File: src/rtl/alu_op_issuer.sv
// alu_op_issuer: execute-stage ALU front end (decode, operand issue, result capture); ALU_ISSUE_ILLEGAL_TRAP_EN enables the illegal-instruction trap
module alu_op_issuer #(
    parameter int DATA_W = 32,
    parameter int OPRN_W = 6
) (
    input  logic              clk,
    input  logic              rst,
    input  logic              in_valid,
    output logic              in_ready,
    input  logic [31:0]       instr,
    input  logic [DATA_W-1:0] rs_data,
    input  logic [DATA_W-1:0] rt_data,
    output logic [DATA_W-1:0] alu_op1,
    output logic [DATA_W-1:0] alu_op2,
    output logic [OPRN_W-1:0] alu_oprn,
    input  logic [DATA_W-1:0] alu_out,
    input  logic              alu_zero,
    output logic              out_valid,
    input  logic              out_ready,
    output logic [DATA_W-1:0] result,
    output logic              zero_flag
`ifdef ALU_ISSUE_ILLEGAL_TRAP_EN
    ,
    output logic              illegal
`endif
);
`ifdef ALU_ISSUE_ILLEGAL_TRAP_EN
    localparam bit TRAP_EN = 1'b1;
`else
    localparam bit TRAP_EN = 1'b0;
`endif
    typedef enum logic [1:0] {IDLE, EXEC, DONE} state_t;
    state_t state, state_nx;
    logic [5:0]        opcode, funct, dec_code;
    logic [DATA_W-1:0] dec_op1, dec_op2, se_imm, ze_imm, ze_shamt;
    logic              dec_ill, trap, accept;
    logic              unused_instr;
    assign opcode       = instr[31:26];
    assign funct        = instr[5:0];
    assign se_imm       = {{(DATA_W-16){instr[15]}}, instr[15:0]};
    assign ze_imm       = DATA_W'(instr[15:0]);
    assign ze_shamt     = DATA_W'(instr[10:6]);
    assign unused_instr = ^instr[25:16];
    assign accept       = in_valid && in_ready;
    assign trap         = TRAP_EN && dec_ill;
    // decode opcode/funct into ALU operation and operand selection
    always_comb begin
        dec_code = 6'h00;
        dec_op1  = rs_data;
        dec_op2  = rt_data;
        dec_ill  = 1'b0;
        case (opcode)
            6'h00:
                case (funct)
                    6'h20, 6'h22, 6'h2c, 6'h24, 6'h25, 6'h27, 6'h2a: dec_code = funct;
                    6'h01, 6'h02: begin
                        dec_code = funct;
                        dec_op1  = rt_data;
                        dec_op2  = ze_shamt;
                    end
                    default: dec_ill = 1'b1;
                endcase
            6'h08, 6'h23, 6'h2b: begin
                dec_code = 6'h20;
                dec_op2  = se_imm;
            end
            6'h1d: begin
                dec_code = 6'h2c;
                dec_op2  = se_imm;
            end
            6'h0a: begin
                dec_code = 6'h2a;
                dec_op2  = se_imm;
            end
            6'h0c: begin
                dec_code = 6'h24;
                dec_op2  = ze_imm;
            end
            6'h0d: begin
                dec_code = 6'h25;
                dec_op2  = ze_imm;
            end
            6'h04, 6'h05: dec_code = 6'h22;
            6'h0f: begin
                dec_code = 6'h01;
                dec_op1  = ze_imm;
                dec_op2  = DATA_W'(16);
            end
            default: dec_ill = 1'b1;
        endcase
    end
    // state register
    always_ff @(posedge clk or posedge rst)
        if (rst) state <= IDLE;
        else     state <= state_nx;
    // next state: trapped instructions skip EXEC
    always_comb begin
        state_nx = state;
        case (state)
            IDLE:    state_nx = accept ? (trap ? DONE : EXEC) : IDLE;
            EXEC:    state_nx = DONE;
            DONE:    state_nx = out_ready ? IDLE : DONE;
            default: state_nx = IDLE;
        endcase
    end
    // handshake outputs; ready held low while reset is asserted
    always_comb begin
        in_ready  = (state == IDLE) && !rst;
        out_valid = (state == DONE);
    end
    // operand issue on acceptance, result capture in EXEC (or cleared on trap)
    always_ff @(posedge clk or posedge rst)
        if (rst) begin
            alu_op1   <= '0;
            alu_op2   <= '0;
            alu_oprn  <= '0;
            result    <= '0;
            zero_flag <= 1'b0;
        end else begin
            if (accept && !trap) begin
                alu_op1  <= dec_op1;
                alu_op2  <= dec_op2;
                alu_oprn <= OPRN_W'(dec_code);
            end
            if (state == EXEC) begin
                result    <= alu_out;
                zero_flag <= alu_zero;
            end else if (accept && trap) begin
                result    <= '0;
                zero_flag <= 1'b0;
            end
        end
`ifdef ALU_ISSUE_ILLEGAL_TRAP_EN
    // illegal flag: set on trapped acceptance, cleared by the result handshake
    always_ff @(posedge clk or posedge rst)
        if (rst)                         illegal <= 1'b0;
        else if (accept && trap)         illegal <= 1'b1;
        else if (out_valid && out_ready) illegal <= 1'b0;
`endif
endmodule

File: config.mk
export PLATFORM = ihp-sg13g2
export DESIGN_NAME = alu_op_issuer
export DESIGN_NICKNAME = d
export VERILOG_FILES = /design/src/rtl/alu_op_issuer.sv
export SDC_FILE = /design/constraint.sdc
export NUM_CORES = 1
export LEC_CHECK = 0
export BUFFER_PORTS_ARGS = -buffer_cell sg13g2_buf_2
export CAP_MARGIN = 20
export CORE_UTILIZATION = 53
export CTS_CLUSTER_SIZE = 5
export DETAILED_ROUTE_END_ITERATION = 8
export PLACE_DENSITY = 0.9
export RECOVER_POWER = 100
export SLEW_MARGIN = 40
export SYNTH_ARGS = -nofsm -noshare
export SYNTH_HDL_FRONTEND = slang
export SYNTH_SLANG_ARGS = --single-unit
File: constraint.sdc
create_clock -name clk -period 4.8 [get_ports clk]
set_input_delay 1.2 -clock clk [delete_from_list [all_inputs] [get_ports clk]]
set_output_delay 1.2 -clock clk [all_outputs]
set_load 0.01 [all_outputs]
==> results of run 1 <==
[where the power goes]
group / switching [uW] / internal [uW]
Sequential: 72.5 / 1470
Combinational: 253 / 209
Clock: 206 / 256
Total: 532 / 1940
[registers in the layout, summed over array words and instances, names as in the netlist]
signal     count
state          2
result        32
alu_oprn       5
zero_flag      1
alu_op1       32
alu_op2       32
[worst max-delay path, cell delays in order]
cell	delay, ps
buf_1	60
nor3_1	150
buf_1	160
[per-stage QoR]
| step | hold WS, ps | cell area, sq um |
|---|---|---|
| after global placement | 272 | 11300 |
| after CTS | 285 | 11700 |
| after detailed placement | 275 | 11300 |
| final | 282 | 11500 |
| after floorplan | 288 | 9370 |
| after global routing | 298 | 11500 |
[layout make-up]
| cell class | count | area share (%) |
|---|---|---|
| inverter | 29 | 1.37 |
| clock buffer | 17 | 3.41 |
| timing repair buffer | 296 | 20.5 |
| tie | 1 | 0.0631 |
| clock inverter | 8 | 0.379 |
| sequential | 104 | 44.3 |
| multi-input combinational | 322 | 30.0 |
[per-layer routing]
layer | part of all wire, % | track usage, %
Metal5 | 0 | 0
Metal4 | 5.9 | 0.662
Metal3 | 44 | 17.2
Metal2 | 50 | 28.2
[path summary, 6_finish.rpt]
check                                       startpoint                       to  slack (ps)  depth (start not counted)
worst max-delay path                               rst                 in_ready        2020                          3
max in group asynchronous                          rst  alu_op1[25]$_DFFE_PP0P_        2590                          6
worst min register to register  alu_op1[9]$_DFFE_PP0P_   alu_op1[9]$_DFFE_PP0P_         280                          2
min in group asynchronous                          rst    result[4]$_DFFE_PP0P_        1200                          2
worst min-delay path            alu_op1[9]$_DFFE_PP0P_   alu_op1[9]$_DFFE_PP0P_         280                          2
worst max register to register      state[0]$_DFF_PP0_  alu_op1[24]$_DFFE_PP0P_        3190                          9
[synthesized netlist by cell type (2+ instances only)]
master	count	share of area (%)
buf_4	16	2.5
nand4_1	4	0.46
a21oi_1	20	1.9
and3_1	17	2.3
a221oi_1	22	3.4
nor3_1	5	0.48
nor2b_1	7	0.68
a21o_1	18	2.4
dfrbpq_1	104	54
buf_8	7	1.8
nand2_1	68	5.3
and4_1	2	0.31
buf_1	14	1.1
buf_2	11	1.1
nand3_1	54	5.2
o21ai_1	23	2.2
nor2_1	2	0.15
a22oi_1	26	3.0
nand2b_1	7	0.68
mux2_1	34	6.6
and2_1	5	0.48
inv_1	28	1.6
[logic make-up after synthesis]
| kind of cell | share of synthesized area (%) |
|---|---|
| simple gates | 16.9 |
| compound gates | 13.2 |
| flops | 54.4 |
| buf+inv | 8.58 |
| mux | 6.59 |
| xor+xnor | 0.310 |
| other cells | 0.0775 |
==> reports/qor.csv, run 1 <==
stage,metric,value,unit
sta,period_needed,2780,ps
clocking,tritoncts,done,
layout,utilization,67.6,%
clocking,cts-buffers-inserted,17,
layout,final_cell_mix,"180 x buf_1, 116 x buf_2, 104 x dfrbpq_1",
sta,finalSetupViolations,0,
floorplanning,die_width,168,microns
layout,multiInputGateArea,3450,sq um
critical_path,worstSetupPathType,in2out,
clocking,cts_hold_buf,0,
drt,dr.pass1.iters,5,
layout,stdcell_count,777,
clocking,cts_resized,0,
status,violations,fanout limit,
logic_synthesis,ys_warn_count,1,
clocking,h-tree-depth,4,
clocking,clock_latency,330,ps
sta,period_share,57.9,%
layout,final_common_cell,buf_1,
place,pre_cts_slack,1980,ps
floorplanning,io_pins,238,
place,routabilityCongestion,0.564,
drt,drt-initial-drc-count,290,
layout,layout-drive-gt1-share,17.6,%
place,dp_cells,752,
global_route,grt_overflow_total,0,
layout,area_growth,22.8,%
place,place_hpwl,19.7,mm
global_route,first_global_vias,4853,
status,run_status,finished with violations,
global_route,antenna_found_initial,0,
worst_hold_path,min_path_type,reg2reg,
logic_synthesis,ys_types,33,
clocking,clock_sinks,104,
drt,via_per_inst,6.31,
logic_synthesis,synth_nets,638,
critical_path,crit_fanout,2,
floorplanning,fp.dieArea,28200,sq um
floorplanning,taps,0,
sta,slew_headroom,80.9,%
sta,fin_ws,2020,ps
sta,worst_slew_pin_slew,479,ps
drt,drt-total-wl,23.8,mm
global_route,grt_use_total,11.2,%
run,cap_viol_max_count,0,
clocking,path_clk_slew,40,ps
sta,finalMaxSlewViolations,0,
clocking,clk_path_buf_depth,2,
sta,drv_fanout,1,
logic_synthesis,synth-seq-cells,104,
layout,regArea,5090,sq um
critical_path,critPathCaptureType,output port,
drt,drcViolationCount,0,
clocking,postCtsSetupBuffers,0,
floorplanning,row_count,34,
logic_synthesis,postSynthCellCount,505,
critical_path,worstPathRequired,3600,ps
layout,final.fill_count,864,
floorplanning,initial_utilization,55.0,%
floorplanning,core,17000,sq um
sta,setup_tns,0,ps
power,finalPower,2470,uW
global_route,grt_pass1_wl,35.3,mm
drt,metal3WireLength,10.5,mm
power,leakage,0.413,uW
power,max-vdd-ir-drop,2.52,mV
layout,diodes,0,
logic_synthesis,netlist_area,9370,sq um
drt,wl_per_cell,30.6,microns
drt,num_vias,4903,
layout,finalNetCount,904,
sta,fmax,360,MHz
logic_synthesis,syn_area_per_cell,18.5,sq um
drt,wl_metal4,1.41,mm
logic_synthesis,ys.flop_type,dfrbpq_1,
global_route,grt_max_degree,17,
drt,wl_metal2,11.9,mm
critical_path,crit_arrival,1580,ps
sta,finClkSkew,4.33,ps
drt,ant_nets,0,
critical_path,startpoint_type,input pin,
logic_synthesis,ys_seq_area_share,54.4,%
power,powerDensity,215,nW/um^2
floorplanning,die_h,168,microns
sta,rsz0062_at_grt,false,
place,io_buffers,226,
sta,final-hold-violation-count,0,
clocking,root_buffer,buf_4,
Power figures use the tool's default switching activity.
==> inputs of run 2 (changes only) <==
Settings changed: CORE_UTILIZATION 53 to 50, PLACE_DENSITY 0.9 to 0.86.
Clock period 4.8 ns to 2.9 ns, I/O delays scaled along.
==> run 2 against run 1 <==
  * The run still ends with fanout limit unresolved
  * Non-clock buffer count did not move
  * Clock power rose by 66%
  * Via count fell by 0.67%
  * Clock-buffer cell count did not move
  * Total power rose by 66%
  * Sequential power rose by 66%
  * First-iteration DRC count fell by 11%
  * Utilization fell by 3.8 points
  * Register-to-register slack got worse by 1800 ps
  * Critical path depth rose by 6
  * Clock skew rose by 5.2 ps
  * Highest routed layer unchanged
==> reports/qor.csv, run 2 (synthesis gave the netlist of run 1 again) <==
stage,metric,value,unit,change
power,powerDensity,355,nW/um^2,+66%
drt,wl_per_cell,30.2,microns,-1.3%
layout,area_growth,22.8,%,about the same
worst_hold_path,min_path_type,reg2reg,,
power,leakage,0.472,uW,+14%
global_route,grt_use_total,10.4,%,-0.73 points
place,routabilityCongestion,0.546,,-3.3%
drt,metal3WireLength,10.2,mm,-2.8%
floorplanning,initial_utilization,51.9,%,-3.1 points
sta,period_needed,2020,ps,
drt,drcViolationCount,0,,unchanged
layout,final_common_cell,buf_1,,
place,io_buffers,226,,unchanged
clocking,path_clk_slew,40,ps,about the same
layout,layout-drive-gt1-share,17.8,%,+0.13 points
critical_path,worstSetupPathType,in2reg,,
sta,final-hold-violation-count,0,,unchanged
status,run_status,finished with violations,,
sta,period_share,69.7,%,
critical_path,rrSetupSlack,1420,ps,-1770 ps
critical_path,worstPathRequired,3110,ps,-490 ps
sta,worst_slew_pin_slew,306,ps,-173 ps
drt,ant_nets,0,,unchanged
critical_path,startpoint_type,input pin,,
layout,final.fill_count,954,,+10%
critical_path,crit_fanout,8,,+6
clocking,h-tree-depth,4,,unchanged
global_route,antenna_found_initial,0,,unchanged
clocking,postCtsSetupBuffers,0,,unchanged
place,pre_cts_slack,719,ps,-1260 ps
clocking,cts-buffers-inserted,17,,unchanged
place,place_hpwl,19.6,mm,-0.42%
sta,fmax,495,MHz,
drt,num_vias,4870,,-0.67%
global_route,grt_max_degree,17,,unchanged
drt,drt-total-wl,23.4,mm,-1.3%
clocking,clock_latency,340,ps,about the same
floorplanning,io_pins,238,,unchanged
sta,fin_ws,879,ps,-1140 ps
layout,final_cell_mix,"177 x buf_1, 119 x buf_2, 104 x dfrbpq_1",,
critical_path,critPathCaptureType,register,,
critical_path,reg2reg_from,state[0]$_DFF_PP0_,,
sta,finalSetupViolations,0,,unchanged
floorplanning,row_count,35,,+2.9%
floorplanning,fp.dieArea,29500,sq um,+4.7%
status,violations,fanout limit,,
drt,wl_metal4,1.07,mm,-24%
layout,reg_top3,"alu_op1 x32, alu_op2 x32, result x32",,
run,cap_viol_max_count,0,,unchanged
sta,finalMaxSlewViolations,0,,unchanged
floorplanning,die_width,172,microns,+2.3%
floorplanning,core,18000,sq um,+5.9%
clocking,cts_resized,0,,unchanged
floorplanning,die_h,172,microns,+2.3%
drt,wl_metal2,12.2,mm,+2.8%
global_route,first_global_vias,4953,,+2.1%
layout,finalNetCount,904,,unchanged
clocking,tritoncts,done,,
drt,via_per_inst,6.27,,-0.67%
clocking,root_buffer,buf_4,,
sta,hold-worst-slack,282,ps,-0.140 ps
drt,dr.pass1.iters,4,,-1
clocking,clock_sinks,104,,unchanged
sta,setup_tns,0,ps,unchanged
sta,drv_fanout,1,,unchanged
sta,finClkSkew,9.52,ps,+5.19 ps
sta,rsz0062_at_grt,false,,
floorplanning,taps,0,,unchanged
drt,drt-initial-drc-count,259,,-11%
critical_path,crit_arrival,2230,ps,+650 ps
power,max-vdd-ir-drop,5.24,mV,+110%
clocking,clk_path_buf_depth,2,,unchanged
clocking,cts_hold_buf,0,,unchanged
critical_path,critPathLaunch,instr[27],,
sta,slew_headroom,87.8,%,+6.9 points
layout,diodes,0,,unchanged
global_route,grt_overflow_total,0,,unchanged
global_route,grt_pass1_wl,35.0,mm,-0.78%
worst_hold_path,hp-start,alu_op1[6]$_DFFE_PP0P_,,
run 2: per-stage QoR:
step	utilization (%)	instance area (sq um)	instances	power [uW]
after floorplan	-	9370	505	2950
after global placement	62.6	11300	752	3390
final	63.8	11500	777	4090
after global routing	63.8	11500	777	4260
after detailed placement	62.6	11300	752	3420
after CTS	65.0	11700	777	4200
run 2: layout make-up:
| class | instances | area [sq um] | area share [%] |
|---|---|---|---|
| Clock inverter | 8 | 43.5 | 0.379 |
| Clock buffer | 17 | 392 | 3.41 |
| Sequential cell | 104 | 5090 | 44.3 |
| Inverter | 29 | 158 | 1.37 |
| Tie cell | 1 | 7.26 | 0.0631 |
| Multi-Input combinational cell | 322 | 3440 | 29.9 |
| Timing Repair Buffer | 296 | 2360 | 20.6 |
run 2: layer usage:
metal | share of wire [%] | GRT usage (%)
Metal5 | 0 | 0
Metal4 | 4.6 | 0.554
Metal3 | 43 | 15.9
Metal2 | 52 | 26.5
run 2: where the power goes:
part	switching, uW	internal [uW]
logic	418	345
registers	122	2430
clock network	342	424
run 2: path summary, 6_finish.rpt:
path	endpoint	cells after the start
worst max register to register	alu_op1[22]$_DFFE_PP0P_	8
worst min-delay path	alu_op1[6]$_DFFE_PP0P_	2
max in group asynchronous	result[31]$_DFFE_PP0P_	5
worst min register to register	alu_op1[6]$_DFFE_PP0P_	2
min in group asynchronous	result[20]$_DFFE_PP0P_	2
worst max-delay path	alu_op1[12]$_DFFE_PP0P_	9
run 2: worst max-delay path, stage by stage:
cell      delay (ps)
buf_1            120
nor4_1           310
nand4_1          200
buf_1            210
buf_1            190
buf_1            170
and3_1           120
a221oi_1         100
o21ai_1           90
